File: src/rtl/qru32.sv
// qru32: iterative restoring radix-2 divider for RV32M div/divu/rem/remu.
// Optional macro QRU_FASTPATH_EN: divide-by-zero and signed overflow finish in one cycle.
`default_nettype none

module qru32 #(
  parameter int XLEN = 32
) (
  input  logic            clk,
  input  logic            rst,
  input  logic            start,
  input  logic [1:0]      divctl,
  input  logic [XLEN-1:0] a,
  input  logic [XLEN-1:0] b,
  output logic            busy,
  output logic            done,
  output logic [XLEN-1:0] result
);

  typedef enum logic [1:0] {
    IDLE  = 2'd0,
    SETUP = 2'd1,
    CALC  = 2'd2,
    FIX   = 2'd3
  } state_t;

  localparam logic [XLEN-1:0] MIN_NEG = {1'b1, {(XLEN-1){1'b0}}};

  state_t          state, state_nxt;
  logic [XLEN-1:0] a_q, b_q;
  logic [1:0]      op;
  logic [XLEN-1:0] dvd, dvs;
  logic [XLEN:0]   rem;
  logic [4:0]      cnt;
  logic            q_neg, r_neg;

  logic [XLEN+1:0] sh, diff;
  logic [XLEN-1:0] quot, remv, fix_res;
  logic            fix_bz, fix_ovf;

`ifdef QRU_FASTPATH_EN
  logic in_special;
  assign in_special = (b == '0) || (!divctl[0] && (a == MIN_NEG) && (b == '1));
`endif

  // One extra guard bit so a negative trial difference shows up in the MSB.
  assign sh   = {rem, dvd[XLEN-1]};
  assign diff = sh - {2'b00, dvs};

  assign quot    = q_neg ? -dvd : dvd;
  assign remv    = r_neg ? -rem[XLEN-1:0] : rem[XLEN-1:0];
  assign fix_bz  = (b_q == '0);
  assign fix_ovf = !op[0] && (a_q == MIN_NEG) && (b_q == '1);

  always_comb begin
    fix_res = op[1] ? remv : quot;
    if (fix_bz) begin
      fix_res = op[1] ? a_q : '1;
    end else if (fix_ovf) begin
      fix_res = op[1] ? '0 : MIN_NEG;
    end
  end

  always_ff @(posedge clk or posedge rst) begin
    if (rst) state <= IDLE;
    else     state <= state_nxt;
  end

  always_comb begin
    state_nxt = state;
    busy      = (state != IDLE);
    case (state)
      IDLE: begin
        if (start) begin
`ifdef QRU_FASTPATH_EN
          state_nxt = in_special ? FIX : SETUP;
`else
          state_nxt = SETUP;
`endif
        end
      end
      SETUP:   state_nxt = CALC;
      CALC:    if (cnt == 5'd31) state_nxt = FIX;
      FIX:     state_nxt = IDLE;
      default: state_nxt = IDLE;
    endcase
  end

  always_ff @(posedge clk or posedge rst) begin
    if (rst) begin
      a_q    <= '0;
      b_q    <= '0;
      op     <= '0;
      dvd    <= '0;
      dvs    <= '0;
      rem    <= '0;
      cnt    <= '0;
      q_neg  <= 1'b0;
      r_neg  <= 1'b0;
      done   <= 1'b0;
      result <= '0;
    end else begin
      done <= 1'b0;
      case (state)
        IDLE: begin
          if (start) begin
            a_q <= a;
            b_q <= b;
            op  <= divctl;
          end
        end
        SETUP: begin
          if (!op[0]) begin
            dvd   <= a_q[XLEN-1] ? -a_q : a_q;
            dvs   <= b_q[XLEN-1] ? -b_q : b_q;
            q_neg <= a_q[XLEN-1] ^ b_q[XLEN-1];
            r_neg <= a_q[XLEN-1];
          end else begin
            dvd   <= a_q;
            dvs   <= b_q;
            q_neg <= 1'b0;
            r_neg <= 1'b0;
          end
          rem <= '0;
          cnt <= '0;
        end
        CALC: begin
          // Quotient bits shift into dvd as dividend bits shift out.
          dvd <= {dvd[XLEN-2:0], ~diff[XLEN+1]};
          rem <= diff[XLEN+1] ? sh[XLEN:0] : diff[XLEN:0];
          cnt <= cnt + 5'd1;
        end
        FIX: begin
          result <= fix_res;
          done   <= 1'b1;
        end
        default: ;
      endcase
    end
  end

endmodule

`default_nettype wire

File: config.mk
export PLATFORM = ihp-sg13g2
export DESIGN_NAME = qru32
export DESIGN_NICKNAME = d
export VERILOG_FILES = /design/src/rtl/qru32.sv
export SDC_FILE = /design/constraint.sdc
export NUM_CORES = 1
export LEC_CHECK = 0
export BUFFER_PORTS_ARGS = -buffer_cell sg13g2_buf_4
export CAP_MARGIN = 20
export CORE_MARGIN = 17
export CORE_UTILIZATION = 55
export DETAILED_ROUTE_END_ITERATION = 10
export PLACE_DENSITY = 0.8
export SLEW_MARGIN = 20
export SYNTH_ARGS = -nofsm -noshare
export SYNTH_HDL_FRONTEND = slang
export SYNTH_SLANG_ARGS = --single-unit
File: constraint.sdc
create_clock -name clk -period 6.3 [get_ports clk]
set_input_delay 1.26 -clock clk [delete_from_list [all_inputs] [get_ports clk]]
set_output_delay 1.26 -clock clk [all_outputs]
set_load 0.02 [all_outputs]
File: ihp-sg13g2_excerpts/config.mk
# Excerpt of ihp-sg13g2/config.mk
# The design's config.mk overrides what is set with ?=.
export DONT_USE_CELLS += \
sg13g2_lgcp_1 \
sg13g2_sighold \
sg13g2_slgcp_1 \
sg13g2_dfrbp_2
export IO_PLACER_V ?= Metal2
export IO_PLACER_H ?= Metal3
export CORE_MARGIN ?= 17.5
export PLACE_DENSITY ?= 0.65
export MIN_ROUTING_LAYER    ?= Metal2
export MAX_ROUTING_LAYER    ?= Metal5
File: ihp-sg13g2_excerpts/tech.lef
# Excerpt of ihp-sg13g2/lef/sg13g2_tech.lef
LAYER Metal2
  TYPE ROUTING ;
  DIRECTION VERTICAL ;
  PITCH 0.48 ;
  WIDTH 0.20 ;
END Metal2
LAYER Metal3
  TYPE ROUTING ;
  DIRECTION HORIZONTAL ;
  PITCH 0.42 ;
  WIDTH 0.20 ;
END Metal3
LAYER Metal4
  TYPE ROUTING ;
  DIRECTION VERTICAL ;
  PITCH 0.48 ;
  WIDTH 0.20 ;
END Metal4
LAYER Metal5
  TYPE ROUTING ;
  DIRECTION HORIZONTAL ;
  PITCH 0.42 ;
  WIDTH 0.20 ;
END Metal5
# Excerpt of ihp-sg13g2/lef/sg13g2_stdcell.lef
SITE CoreSite
  CLASS CORE ;
  SIZE 0.48 BY 3.78 ;
END CoreSite
File: ihp-sg13g2_excerpts/setRC.tcl
# Excerpt of ihp-sg13g2/setRC.tcl
# kohm/um and pF/um, for estimates until the routed wires are extracted.
set_layer_rc -layer Metal2 -resistance 2.53519E-03 -capacitance 1.69121E-04
set_layer_rc -layer Metal3 -resistance 1.54329E-03 -capacitance 1.82832E-04
set_layer_rc -layer Metal4 -resistance 6.31424E-04 -capacitance 1.66454E-04
set_layer_rc -layer Metal5 -resistance 6.84051E-04 -capacitance 8.57431E-05
set_wire_rc -signal -resistance 2.07259E-03 -capacitance 1.73072E-04
set_wire_rc -clock -resistance 2.48603E-03 -capacitance 1.44812E-04
File: ihp-sg13g2_excerpts/cells.lib
/* An excerpt, not the whole library; the values are those that the flow read. It holds, for a
   selection of cell families, the type with the most instances after synthesis (run 1). Some cells
   of the worst setup path after layout (run 1) are included. Some of that path's arcs have their
   delay table, with only the index points near the path's slews and loads. Where several tables fit
   an arc's edges, the slowest sets its delay; tables that set no delay on this path are left out.
   Further tables are examples, with their first few index points only. Other cells, attributes and
   tables are omitted. */
/* ihp-sg13g2/lib/sg13g2_stdcell_typ_1p20V_25C.lib */
library (sg13g2_stdcell_typ_1p20V_25C) {
  delay_model : table_lookup;
  capacitive_load_unit (1,pf);
  leakage_power_unit : "1pW";
  time_unit : "1ns";
  voltage_unit : "1V";
  nom_temperature : 25;
  nom_voltage : 1.2;
  operating_conditions (sg13g2_stdcell_typ_1p20V_25C) {
    process : 1;
    temperature : 25;
    voltage : 1.2;
  }
  lu_table_template (TIMING_DELAY_7x7ds1) {
    variable_1 : input_net_transition;
    variable_2 : total_output_net_capacitance;
  }
  power_lut_template (passive_POWER_7x1ds1) {
    variable_1 : input_transition_time;
  }
  cell (sg13g2_a221oi_1) {
    area : 14.5152;
    pin (Y) {
      direction : "output";
      function : "!((A1*A2)+(B1*B2)+C1)";
      timing () {
        related_pin : "B2";
        timing_sense : negative_unate;
        timing_type : combinational;
        when : "(A1 * !A2 * B1 * !C1)";
        cell_rise (TIMING_DELAY_7x7ds1) {
          index_1 ("0.3294, 0.6408");
          index_2 ("0.001, 0.0234");
          values ( \
            "0.190059, 0.415989", \
            "0.23475, 0.5061" \
          );
        }
      }
    }
    pin (A1) {
      direction : "input";
      capacitance : 0.00296655;
    }
    pin (A2) {
      direction : "input";
      capacitance : 0.00300247;
    }
    pin (B1) {
      direction : "input";
      capacitance : 0.00292453;
    }
    pin (B2) {
      direction : "input";
      capacitance : 0.00302059;
    }
    pin (C1) {
      direction : "input";
      capacitance : 0.0028559;
    }
  }
  cell (sg13g2_buf_1) {
    area : 7.2576;
    cell_leakage_power : 110.317;
    pin (X) {
      direction : "output";
      function : "A";
      timing () {
        related_pin : "A";
        timing_sense : positive_unate;
        timing_type : combinational;
        cell_rise (TIMING_DELAY_7x7ds1) {
          index_1 ("0.0186, 0.0966, 0.174, 0.3294");
          index_2 ("0.001, 0.0234, 0.039");
          values ( \
            "0.0497009, 0.115315, 0.158891", \
            "0.0829743, 0.149228, 0.192875", \
            "0.103788, 0.170779, 0.214343", \
            "0.132908, 0.202704, 0.246186" \
          );
        }
      }
    }
    pin (A) {
      direction : "input";
      capacitance : 0.00226339;
    }
  }
  cell (sg13g2_dfrbpq_1) {
    area : 48.9888;
    cell_leakage_power : 510.516;
    pin (Q) {
      direction : "output";
      function : "IQ";
    }
    pin (CLK) {
      direction : "input";
      capacitance : 0.00276968;
      internal_power () {
        rise_power (passive_POWER_7x1ds1) {
          index_1 ("0.0186, 0.0966");
          values ( \
            "0.0110468, 0.0106605" \
          );
        }
      }
    }
    pin (D) {
      direction : "input";
      capacitance : 0.00141962;
    }
    pin (RESET_B) {
      direction : "input";
      capacitance : 0.00508666;
    }
    ff (IQ,IQN) {
      clear : "RESET_B'";
      clocked_on : "CLK";
      next_state : "D";
    }
  }
  cell (sg13g2_nor2b_2) {
    area : 12.7008;
    pin (Y) {
      direction : "output";
      function : "!(A+!B_N)";
      timing () {
        related_pin : "A";
        timing_sense : negative_unate;
        timing_type : combinational;
        cell_rise (TIMING_DELAY_7x7ds1) {
          index_1 ("0.0966, 0.174, 0.3294");
          index_2 ("0.001, 0.0468");
          values ( \
            "0.0513053, 0.202243", \
            "0.0617032, 0.235822", \
            "0.0761514, 0.293664" \
          );
        }
      }
    }
    pin (A) {
      direction : "input";
      capacitance : 0.00567165;
    }
    pin (B_N) {
      direction : "input";
      capacitance : 0.00268047;
    }
  }
  cell (sg13g2_o21ai_1) {
    area : 9.072;
    cell_leakage_power : 126.64;
    pin (Y) {
      direction : "output";
      function : "!((A1+A2)*B1)";
      timing () {
        related_pin : "A1";
        timing_sense : negative_unate;
        timing_type : combinational;
        cell_rise (TIMING_DELAY_7x7ds1) {
          index_1 ("0.174, 0.3294");
          index_2 ("0.001, 0.0234, 0.039");
          values ( \
            "0.113884, 0.283765, 0.391799", \
            "0.14018, 0.334521, 0.447091" \
          );
        }
      }
    }
    pin (A1) {
      direction : "input";
      capacitance : 0.00337155;
    }
    pin (A2) {
      direction : "input";
      capacitance : 0.0033406;
    }
    pin (B1) {
      direction : "input";
      capacitance : 0.00320963;
    }
  }
  cell (sg13g2_xnor2_1) {
    area : 14.5152;
    pin (Y) {
      direction : "output";
      function : "!(A^B)";
      timing () {
        related_pin : "B";
        timing_sense : positive_unate;
        timing_type : combinational;
        when : "A";
        cell_fall (TIMING_DELAY_7x7ds1) {
          index_1 ("0.0186, 0.0966");
          index_2 ("0.001, 0.0234");
          values ( \
            "0.0719399, 0.16319", \
            "0.103958, 0.197621" \
          );
        }
      }
    }
    pin (A) {
      direction : "input";
      capacitance : 0.00562179;
    }
    pin (B) {
      direction : "input";
      capacitance : 0.00508831;
    }
  }
}
# ---- After elaboration in Yosys (flattened, before gate mapping)
# Index checks and enable logic that the tools add are counted.
dict set report op_classes {
  reduce_logical 9
  addsub 6
  n_mux 21
  bitwise_logic 2
  eq_ne 8
}
# op n
set op_table {}
lappend op_table {{$mux W32} 11}
lappend op_table {{$neg A32 Y32} 4}
lappend op_table {{$pmux W33 S2} 1}
lappend op_table {{$eq A32 B32 Y1 const B} 2}
lappend op_table {{$pmux W32 S2} 1}
lappend op_table {{$sub A34 B32 Y34} 1}
lappend op_table {{$mux W33} 1}
lappend op_table {{$logic_not A32 Y1} 1}
lappend op_table {{$pmux W5 S2} 1}
lappend op_table {{$pmux W2 S4} 1}
lappend op_table {{$add A5 B1 Y5 const B} 1}
lappend op_table {{$eq A5 B5 Y1 const B} 1}
lappend op_table {{$eq A2 B2 Y1 const B} 2}
lappend op_table {{$mux W2} 2}
lappend op_table {{$ne A2 B2 Y1 const B} 2}
lappend op_table {{$reduce_and A2 Y1} 2}
lappend op_table {{$reduce_bool A2 Y1} 2}
lappend op_table {{$mux W1} 3}
lappend op_table {{$eq A2 B1 Y1 const B} 1}
lappend op_table {{$logic_and A1 B1 Y1} 2}
lappend op_table {{$logic_not A2 Y1} 1}
lappend op_table {{$logic_not A1 Y1} 1}
lappend op_table {{$not A1 Y1} 1}
lappend op_table {{$xor A1 B1 Y1} 1}
dict set report totals {
  input_bits 69
  output_inout_bits 34
  register_bits 205
}

# ---- Depth between registers and ports, before layout
# Gate-level depths: netlist (run 1).
dict set report logic_depth {
  word_depth 5
  depth_mapped 20
  mapped_depth_nobuf 13
}

# ---- Worst setup path before layout (run 1)
# Ideal clock, no wire load.
dict set report synth_timing {
  path_type {register to register}
  start {register dvd[0]}
  end {register result[31]}
  path_stages_with_launch 19
  required_ns 6.172
  period_less_slack_ns 2.266
  path_buffers 5
  path_slack_ns 4.034
  setup_time_ns 0.128
  arrival_time_ns 2.139
  cell_sequence {dfrbpq_1 buf_4 nor4_2 nand3_1 buf_4 or3_1 buf_2 or4_1 or2_1 buf_4 or3_1 buf_4 nor4_2 nand3_1 or2_1 o21ai_1 xnor2_1 o21ai_1 a22oi_1}
}
dict set report synth_via {
  elab_chain_len 5
}
# element line_no
set synth_rtl {}
lappend synth_rtl {{from (decl)} 31} ;# logic [XLEN-1:0] dvd, dvs;
lappend synth_rtl {{from (signal assigned)} 113} ;# dvd <= a_q[XLEN-1] ? -a_q : a_q;
lappend synth_rtl {{from (signal assigned)} 118} ;# dvd <= a_q;
lappend synth_rtl {{from (signal assigned)} 128} ;# dvd <= {dvd[XLEN-2:0], ~diff[XLEN+1]};
lappend synth_rtl {{$neg A32 Y32} 49} ;# assign quot = q_neg ? -dvd : dvd;
lappend synth_rtl {{$mux W32} 49}
lappend synth_rtl {{$mux W32} 55} ;# fix_res = op[1] ? remv : quot;
lappend synth_rtl {{$mux W32} 58} ;# end else if (fix_ovf) begin
lappend synth_rtl {{$mux W32} 56} ;# if (fix_bz) begin
lappend synth_rtl {{to (signal assigned)} 133} ;# result <= fix_res;
lappend synth_rtl {{to (decl)} 16} ;# output logic [XLEN-1:0] result
# No other way between the ends.
# A chain may end at the register's enable or synchronous reset.

# ---- Worst setup path after layout (run 1)
dict set report layout_timing {
  start {register dvd[31]}
  end {register rem[18]}
}
dict set report layout_via {
  elab_chain_len 3
}
# element line_no
set layout_rtl {}
lappend layout_rtl {{$sub A34 B32 Y34} 47} ;# assign diff = sh - {2'b00, dvs};
lappend layout_rtl {{$mux W33} 129} ;# rem <= diff[XLEN+1] ? sh[XLEN:0] : diff[XLEN:0];
lappend layout_rtl {{$pmux W33 S2} 103} ;# case (state)
lappend layout_rtl {{to (signal assigned)} 129}
lappend layout_rtl {{to (decl)} 32} ;# logic [XLEN:0] rem;
# No other way between the ends.

# ---- The excerpt's cells in the synthesized netlist (run 1)
# cell n total_area_um2
set synth_cell_usage {}
lappend synth_cell_usage {o21ai_1 215 1950.5}
lappend synth_cell_usage {dfrbpq_1 205 10042.7}
lappend synth_cell_usage {buf_1 191 1386.2}
lappend synth_cell_usage {xnor2_1 136 1974.1}
lappend synth_cell_usage {a221oi_1 23 333.8}
lappend synth_cell_usage {nor2b_2 2 25.4}
lappend synth_cell_usage {{types not in the excerpt (29)} 908 9119.7}
lappend synth_cell_usage {total 1680 24832.4}

# ---- Slew, load and delay along the final worst setup path (run 1)
# With extracted wires. A load is pins plus wire; the timer also models wire resistance, so a delay can differ from the table's value at that load.
dict set report layout_path_start {
  path_type {register to register}
  launch_clock_arrival_ns 0.3029
}
# cell pins edge_in_out wire_delay_in_ns input_transition_ns load_cap_pF cell_delay_ns t_out_ns
set layout_arcs {}
lappend layout_arcs {dfrbpq_1 CLK->Q rise->fall 0.0000 0.0273 0.0324 0.2332 0.5360}
lappend layout_arcs {nor2b_2 A->Y fall->rise 0.0004 0.1047 0.0184 0.1104 0.6467}
lappend layout_arcs {a21o_2 A2->X rise->rise 0.0004 0.1014 0.0153 0.1500 0.7971}
lappend layout_arcs {a221oi_1 B1->Y rise->fall 0.0001 0.0478 0.0055 0.0774 0.8747}
lappend layout_arcs {a221oi_1 A2->Y fall->rise 0.0000 0.0956 0.0092 0.2215 1.0962}
lappend layout_arcs {a221oi_1 B1->Y rise->fall 0.0000 0.1771 0.0331 0.2636 1.3599}
lappend layout_arcs {o21ai_1 A1->Y fall->rise 0.0003 0.2293 0.0051 0.1556 1.5158}
lappend layout_arcs {nand4_1 A->Y rise->fall 0.0000 0.1047 0.0408 0.4094 1.9252}
lappend layout_arcs {a221oi_1 B2->Y fall->rise 0.0011 0.4620 0.0120 0.3291 2.2554}
lappend layout_arcs {nand2_1 B->Y rise->fall 0.0000 0.2602 0.0065 0.1187 2.3742}
lappend layout_arcs {xnor2_1 B->Y fall->rise 0.0001 0.0752 0.0233 0.2058 2.5800}
lappend layout_arcs {buf_1 A->X rise->rise 0.0003 0.2151 0.0208 0.1713 2.7516}
lappend layout_arcs {buf_1 A->X rise->rise 0.0002 0.0943 0.0360 0.1829 2.9347}
lappend layout_arcs {buf_1 A->X rise->rise 0.0004 0.1526 0.0314 0.1870 3.1221}
lappend layout_arcs {nor2_1 A->Y rise->fall 0.0003 0.1342 0.0073 0.0818 3.2041}
lappend layout_arcs {xnor2_1 B->Y fall->fall 0.0000 0.0529 0.0047 0.1012 3.3054}
lappend layout_arcs {o21ai_1 A2->Y fall->rise 0.0000 0.0560 0.0040 0.0944 3.3998}
dict set report layout_path_end {
  arrival_time_ns 3.3998
  required_ns 6.4680
  path_slack_ns 3.0682
}

==> impl_results.md, run 1 <==
* Mapped Nets at 1,749
* Worst-margin pin slew at 0.473 ns
* Postcts setup bufs at 0
* Hold_buf cts at 0
* CTS Sinks at 205
* Total GRT Usage at 0.0991
* GRT overflow at 0
* Max Freq at 309 MHz
* Max VDD drop at 8.37 mV
* Top cells by area, synth: dfrbpq_1 (40%), xnor2_1 (7.9%), o21ai_1 (7.9%)
* Die area at 60,800 um^2
* Detailed Route Iter0 Violations at 768
* Initial antenna violation count at 0
* Largest net degree at the start of global routing at 9
* DRC at 0
* Vert. Die Dim at 246 um
* Clock latency at the later pin of the worst-skew pair at 0.30 ns
* Hold crit path type: reg -> reg
* Routed vias/inst at 6.55
* Mapped Cells at 1,680
* Worst Path Required at 6.47 ns
* #FFs+latches synth at 205
* Post-cts sizing count at 0
* Tap Count at 0
* TritonRoute pass-1 iters at 4
* Synth top area share at 0.404
* Final slew viol count at 0
* # setup viols final at 0
* Worst endpoint data arrival time at 3.40 ns
* Initial core utilization at 0.563
* Design Area, Final at 26,800 um^2
* Cts bufs inserted at 31
* Clock buffer depth at 3
* Netlist Area Pre-Place at 24,800 um^2
* CP startpoint kind: flop
* Detailed-route wire length per cell at 27.0 um
* RSZ-0062 raised after global routing: no
* PwrDens at 270 nW/um^2
* GR Util Metal3 at 0.155
* Antenna Cells at 0
* Final #Nets at 1,788
* Die Wd at 246 um
* Core area at 44,100 um^2
* Final ANT Viol Nets at 0
* Hold Crit Start: result[16]
* Syn Area/Cell at 14.8 um^2
* Dpl hpwl at 36.9 mm
* Setup tns final at 0 ns
* Area delta synth->final at 7.80%
* Kind of critical path: reg -> reg
* PortBufs at 102
* Relative slew slack at 0.812
* Grt Metal4 use at 0.00464
* Worst Setup SP: dvd[31]
* CTS clk-pin slew, worst paths at 0.03 ns
* GPL Wtd Cong at 0.507
* Max-fanout violation count at 0
* CP Capture Type: flop
* First-pass GRT wire length at 73.1 mm
* Min Tclk post-route at 3.23 ns
* MaxCap Viol Count at 0
* Layout Skew at 0.0111 ns
* Share of cells above drive strength 1 at 0.0872
* Lkg Pwr at 1260 nW
* Crit path max fanout at 7
* Post-synthesis cell type count at 35
* Commonest cells after routing, fill and taps aside: o21ai_1 (215), dfrbpq_1 (205), nand2_1 (170)
* GR peak layer: Metal2
* CTS tree: built
* Std-Cell Rows at 55
* Worst r2r src: dvd[31]
* GR Util Metal2 at 0.248
* Largest area contributor in the netlist: dfrbpq_1
* Most common cell after layout, fill and taps aside: o21ai_1
* H-tree Lvls at 2
* Vias in the first global route at 10,900
* Fin. Hold Viols at 0
* Root Driver: buf_8
* Vias at 11,300
* Routed WL at 46.4 mm
* Outcome: complete, no violations
* Placement Cell Area at 25,400 um^2
* Period utilization at 0.513
* Main synth FF type: dfrbpq_1
* Part of the Yosys area used for sequential elements at 0.404
* Boundary Pins at 103
* YS warnings at 1
[kinds of logic after synthesis]
group | count (synthesis) | share of synthesized area
buf+inv | 295 | 0.0922
mux | 83 | 0.0606
compound gates | 377 | 0.146
simple gates | 534 | 0.188
flops | 205 | 0.404
xor+xnor | 186 | 0.109
[state kept, by name, summed over array words and instances, names as in the netlist]
signal  cells
result     32
r_neg       1
done        1
q_neg       1
state       2
cnt         5
b_q        32
dvs        32
dvd        32
a_q        32
rem        33
op          2
[power by group]
group	total [mW]	internal (mW)	switching (mW)
Combinational	3.01	1.38	1.63
Clock	1.09	0.711	0.377
Sequential	3.13	2.63	0.507
[synth_stat cells (12+ instances only)]
master / instances
and2_1: 17
dfrbpq_1: 205
a21oi_1: 97
inv_1: 60
nand3_1: 15
buf_2: 18
xnor2_1: 136
buf_4: 22
nand4_1: 21
nand2_1: 170
nor2_1: 107
nor3_1: 28
xor2_1: 50
nor2b_1: 36
nand2b_1: 45
mux2_1: 83
buf_1: 191
or3_1: 12
a221oi_1: 23
a22oi_1: 35
o21ai_1: 215
or2_1: 40
[worst paths after layout]
check	end	slack [ns]	cells after the start
max	rem[18]	3.07	16
min reg2reg	result[16]	0.29	2
min	result[16]	0.29	2
min in group asynchronous	b_q[11]	1.20	2
max reg2reg	rem[18]	3.07	16
max in group asynchronous	result[22]	3.58	8
[metal layers]
| layer | routed length, um | share of wire |
|---|---|---|
| Metal5 | 7 | 0.00015 |
| Metal4 | 2340 | 0.050 |
| Metal3 | 20400 | 0.44 |
| Metal2 | 23700 | 0.51 |
[worst max-delay path, stage by stage (launching register included)]
cell	delay, ns
dfrbpq_1	0.23
nor2b_2	0.11
a21o_2	0.15
a221oi_1	0.08
a221oi_1	0.22
a221oi_1	0.26
o21ai_1	0.16
nand4_1	0.41
a221oi_1	0.33
nand2_1	0.12
xnor2_1	0.21
buf_1	0.17
buf_1	0.18
buf_1	0.19
nor2_1	0.08
xnor2_1	0.10
o21ai_1	0.09
[per-stage QoR]
stage | worst slack, ns | total power, mW | cells | hold WS (ns) | utilization
floorplan | 1.36 | 5.48 | 1680 | 0.272 | -
global placement | 3.28 | 6.01 | 1686 | 0.281 | 0.575
detailed placement | 3.18 | 6.10 | 1686 | 0.281 | 0.575
CTS | 3.15 | 7.21 | 1720 | 0.289 | 0.607
global route | 2.80 | 7.65 | 1720 | 0.300 | 0.607
finish | 3.07 | 7.23 | 1720 | 0.292 | 0.607
[layout make-up]
class	instances	area (um^2)
Sequential cell	205	10000
Fill cell	2250	17300
Inverter	60	327
Timing Repair Buffer	241	2490
Multi-Input combinational cell	1180	12500
Clock buffer	34	1410
(Power assumes the default switching activity.)
==> run 2, diff against run 1 <==
Settings changed: ABC_AREA from default to 1, PLACE_DENSITY 0.8 to 0.83.
Clock period 6.3 ns to 2.7 ns, I/O delays scaled along.
==> impl_results.md, run 2 <==
* Commonest cells after routing, fill and taps aside: buf_1 (521), dfrbpq_1 (197), nor2_1 (189)
* Worst Setup SP: b_q[2]
* Vias at 16,000
* Worst-margin pin slew at 0.465 ns
* Clock buffer depth at 3
* TritonRoute pass-1 iters at 5
* Largest Register: rem
* Min Tclk post-route at 3.60 ns
* Metal3 wire len at 24.7 mm
* Boundary Pins at 103
* Largest net degree at the start of global routing at 9
* H-tree Lvls at 2
* Kind of critical path: reg -> reg
* Hold crit path type: reg -> reg
* Final #Nets at 2,404
* Top sig layer: Metal5
* Detailed-route wire length per cell at 30.1 um
* Slowest cell on the critical path: dfrbpq_2
* # setup viols final at 81
* Root Driver: buf_8
* Crit-path most repeated cell: nor2_2
* GPL Wtd Cong at 0.511
* Metal4 wire len at 11.7 mm
* Total GRT Usage at 0.154
* Worst r2r src: b_q[2]
* Area delta synth->final at 33.8%
* Antenna Cells at 0
* Max-fanout violation count at 0
* Area of the multi-input gates at 12,100 um^2
* Largest area contributor in the netlist: dfrbpq_1
* Die area at 58,000 um^2
* Initial core utilization at 0.558
* Final ANT Viol Nets at 0
* Crit path largest cell delay at 0.18 ns
* Outcome: complete, but fails checks
* CTS clk-pin slew, worst paths at 0.03 ns
* PwrDens at 532 nW/um^2
* Crit path max fanout at 8
* PortBufs at 102
* Hold Worst Slack at 0.303 ns
* Period utilization at 1.33
* Lkg Pwr at 972 nW
* Syn Area/Cell at 13.8 um^2
* Relative slew slack at 0.815
* CP startpoint kind: flop
* Routed WL at 70.3 mm
* Failing checks: negative setup slack
* Pwr Total at 16.7 mW
* CTS Sinks at 205
* Vert. Die Dim at 241 um
* Top cells by area, synth: dfrbpq_1 (43%), a21oi_1 (7.7%), nand2_1 (7.0%)
* Max FFs per register at 33
* Synth top area share at 0.427
* Worst Path Required at 2.88 ns
* Core area at 42,100 um^2
* Die Wd at 241 um
* Std-Cell Rows at 54
* Cts bufs inserted at 31
* GRT overflow at 0
* Final worst slack at -0.898 ns
* Vias in the first global route at 15,300
* CTS tree: built
* Mapped Nets at 1,774
* Most common cell after layout, fill and taps aside: buf_1
* Final slew viol count at 0
* MaxCap Viol Count at 0
* Dpl hpwl at 41.2 mm
* Detailed Route Iter0 Violations at 1,668
* Fill count at 1,588
* Clock latency at the later pin of the worst-skew pair at 0.31 ns
* Part of the Yosys area used for sequential elements at 0.427
* Worst endpoint data arrival time at 3.78 ns
* Tap Count at 0
* Cell Count, Final, Fillers Out at 2,336
* Hold_buf cts at 0
* Synth cell count leaders: nand2_1 (228), nor2_1 (221), dfrbpq_1 (205)
* Layout Skew at 0.0113 ns
* Initial antenna violation count at 0
* Reg area at 10,100 um^2
* Max Freq at 278 MHz
* Netlist Area Pre-Place at 23,500 um^2
* Routed vias/inst at 6.86
* Share of cells above drive strength 1 at 0.202
* CP Capture Type: flop
* RSZ-0062 raised after global routing: yes
* Dpl ws at -0.480 ns
* Fin. Hold Viols at 0
* Wire length on Metal2 at 33.7 mm
* DRC at 0
* Post-synthesis cell type count at 34
* Cell Count Post-Placement at 2,037
* #FFs+latches synth at 205
* YS warnings at 1
* Main synth FF type: dfrbpq_1
* Hold Crit Start: result[22]
* Max VDD drop at 10.7 mV
* Count leader, synth: nand2_1
* First-pass GRT wire length at 106 mm
* Mapped Cells at 1,705
==> run 2: changes by cell type after synthesis, moves of 39 or more <==
cell / change
xnor2_1: -52
a21oi_1: +102
buf_1: -127
nand3_1: +96
or2_1: -39
mux2_1: -74
nor2_1: +114
nand2_1: +58
inv_1: +111
xor2_1: -42
o21ai_1: -118
==> run 2: what timing repair did <==
| action | in CTS | in global routing |
|---|---|---|
| pin swaps | 39 | 69 |
| setup buffers | 403 | 100 |
| setup endpoints to repair | 71 | 94 |
| gates resized for setup | 87 | 176 |
==> run 2: path summary, 6_finish.rpt <==
check | to | slack, ns | depth (start not counted)
worst max-delay path | result[1] | -0.90 | 35
worst max register to register | result[1] | -0.90 | 35
worst min-delay path | result[22] | 0.30 | 2
worst min register to register | result[22] | 0.30 | 2
min in group asynchronous | a_q[5] | 0.58 | 3
max in group asynchronous | b_q[20] | 1.38 | 5
==> run 2: metrics by stage <==
| step | cell area [um^2] | TNS [ns] | utilization |
|---|---|---|---|
| after floorplan | 23700 | -1.02 | - |
| after global placement | 26600 | -10.51 | 0.631 |
| after detailed placement | 26600 | -19.08 | 0.631 |
| after CTS | 31500 | -16.14 | 0.748 |
| after global routing | 31500 | -58.46 | 0.747 |
| final | 31500 | -43.74 | 0.747 |
==> run 2: critical path, delay by kind of cell (launching register included) <==
family	cells	cell delay (ns)
AND/OR/NAND/NOR	27	2.72
buffers and inverters	6	0.42
flip-flops	1	0.18
AO/OA/AOI/OAI	2	0.15
==> run 2: per-layer routing <==
layer	GRT usage	up-vias
Metal1	-	7058
Metal4	0.0519	42
Metal3	0.189	1558
Metal5	0	-
Metal2	0.408	7362
==> run 2: logic make-up (layout without fill, tap and decap cells) <==
group | after synthesis | after routing | synth area share
AND/OR/NAND/NOR | 713 | 713 | 0.253
AO/OA/AOI/OAI | 401 | 401 | 0.166
buffers and inverters | 285 | 916 | 0.0901
flip-flops | 205 | 205 | 0.427
XOR/XNOR | 92 | 92 | 0.0568
multiplexers | 9 | 9 | 0.00695
==> run 2: where the power goes <==
group | switching (mW) | total, mW | internal [mW]
combinational | 4.37 | 7.30 | 2.93
clock | 0.947 | 2.61 | 1.66
sequential | 0.894 | 6.84 | 5.95
==> run 2: final cells by class <==
type                    instances  share of cell area
clock buffers                  34              0.0449
inverters                     186              0.0349
multi-input cells            1215               0.383
flip-flops and latches        205               0.320
repair buffers                696               0.217
==> run 3, diff against run 2 <==
Settings changed: BUFFER_PORTS_ARGS -buffer_cell sg13g2_buf_4 to -buffer_cell sg13g2_buf_2, CTS_BUF_LIST from default to sg13g2_buf_8, HOLD_SLACK_MARGIN from default to 0.1.
==> impl_results.md, run 3 (same netlist as run 2, synthesis figures left out) <==
* Worst Path Required at 2.84 ns
* Max Freq at 302 MHz
* Root Driver: buf_8
* Final worst slack at -0.616 ns
* Min Tclk post-route at 3.32 ns
* CP startpoint kind: flop
* Detailed-route wire length per cell at 25.5 um
* CTS tree: built
* Area delta synth->final at 21.4%
* Period utilization at 1.23
* Commonest cells after routing, fill and taps aside: buf_1 (387), nor2_1 (199), dfrbpq_1 (199)
* Lkg Pwr at 1050 nW
* Routed vias/inst at 6.34
* Tap Count at 0
* Final #Nets at 2,252
* Initial core utilization at 0.558
* Clock latency at the later pin of the worst-skew pair at 0.28 ns
* GPL Wtd Cong at 0.505
* PwrDens at 524 nW/um^2
* Crit path max fanout at 5
* Crit path largest cell delay at 0.19 ns
* H-tree Lvls at 2
* Max FFs per register at 33
* Failing checks: negative setup slack
* Die area at 58,000 um^2
* Share of cells above drive strength 1 at 0.190
* Largest Register: rem
* Layout Skew at 0.0107 ns
* Detailed Route Iter0 Violations at 1,343
* Clock buffer depth at 3
* Hold Worst Slack at 0.301 ns
* Slowest cell on the critical path: dfrbpq_2
* Hold crit path type: reg -> reg
* Worst-margin pin slew at 0.450 ns
* Vert. Die Dim at 241 um
* TritonRoute pass-1 iters at 5
* Relative slew slack at 0.821
* CP Capture Type: flop
* Die Wd at 241 um
* Worst r2r src: b_q[2]
* Final slew viol count at 0
* Vias in the first global route at 13,100
* Most common cell after layout, fill and taps aside: buf_1
* Antenna Cells at 0
* Max-fanout violation count at 0
* Boundary Pins at 103
* Largest net degree at the start of global routing at 9
* Max VDD drop at 17.0 mV
* Outcome: complete, but fails checks
* First-pass GRT wire length at 85.7 mm
* Worst endpoint data arrival time at 3.45 ns
* CTS Sinks at 205
* CTS clk-pin slew, worst paths at 0.04 ns
* Core area at 42,100 um^2
* Final ANT Viol Nets at 0
* Std-Cell Rows at 54
* RSZ-0062 raised after global routing: yes
* Reg2reg setup slack at -0.62 ns
* Hold_buf cts at 0
* Routed WL at 55.7 mm
* FF-to-FF path depth at 33
* Vias at 13,800
* RR Endpoint: result[1]
* Buf/Inv on CP at 4
* Cts bufs inserted at 31
* PortBufs at 102
* GRT overflow at 0
* Fin. Hold Viols at 0
* Crit-path most repeated cell: nor2_2
* Kind of critical path: reg -> reg
* WHS Endpoint: result[19]
* Top delay family on crit path: simple AND/OR/NAND/NOR gates
* Dpl hpwl at 41.7 mm
* DRC at 0
* # setup viols final at 77
* Pwr Total at 15.0 mW
* Dpl ws at -0.439 ns
* MaxCap Viol Count at 0
* Hold depth at 2
* Total GRT Usage at 0.122
* Initial antenna violation count at 0
* Hold Crit Start: result[19]
-- run 3: changes by cell type in the layout (fill, tap and decap cells not counted), moves of 14 or more --
cell / previous run / this run
buf_4: 103 / 2
buf_8: 29 / 59
buf_1: 521 / 387
buf_2: 33 / 127
buf_16: 44 / 3
a21oi_2: 48 / 34
a21oi_1: 154 / 168
-- run 3: per-stage QoR --
stage                     cells  instance area [um^2]  utilization  TNS [ns]
after global routing       2184                 28600        0.678    -47.11
final                      2184                 28600        0.678    -27.76
after detailed placement   2049                 26100        0.621    -21.69
after CTS                  2168                 27800        0.659    -17.34
after global placement     2049                 26100        0.621     -9.17
after floorplan            1705                 23700            -     -1.02
-- run 3: tightest hold or removal path: stages (launching register included) --
cell,delay [ns]
dfrbpq_1,0.18
inv_1,0.04
a22oi_1,0.05
-- run 3: layout make-up --
| cell class | instances | area, um^2 |
|---|---|---|
| clock buffer | 34 | 802 |
| inverter | 186 | 1070 |
| sequential | 205 | 10100 |
| timing repair buffer | 544 | 4720 |
| multi-input combinational | 1215 | 11900 |
| fill | 1998 | 13600 |
-- run 3: where the power goes --
| part | switching [mW] | internal [mW] |
|---|---|---|
| registers | 0.806 | 5.94 |
| logic | 3.86 | 2.66 |
| clock network | 0.786 | 0.927 |
| total | 5.45 | 9.52 |
-- run 3: repair_timing --
item / 4_1_cts / 5_1_grt
endpoints found under the setup margin: 70 / 80
gates resized for setup: 31 / 146
setup buffers: 85 / 43
pin swaps: 19 / 53
-- run 3: worst max-delay path by stage --
stage,start,end,slack (ns),cells after the start
after global placement,a_q[2],result[6],-0.26,31
final,b_q[2],result[1],-0.62,33
after global routing,b_q[2],result[27],-0.91,33
after CTS,b_q[1],dvs[4],-0.34,46
after detailed placement,a_q[2],result[8],-0.44,31
after floorplan,dvd[1],result[31],-0.11,30
-- run 3: per-layer routing --
metal,wire [um],share of wire,global-route usage,up-vias
Metal3,21100,0.38,0.165,824
Metal1,-,-,-,6743
Metal2,29000,0.52,0.330,6280
Metal5,10,0.00018,0,-
Metal4,5520,0.099,0.0123,2
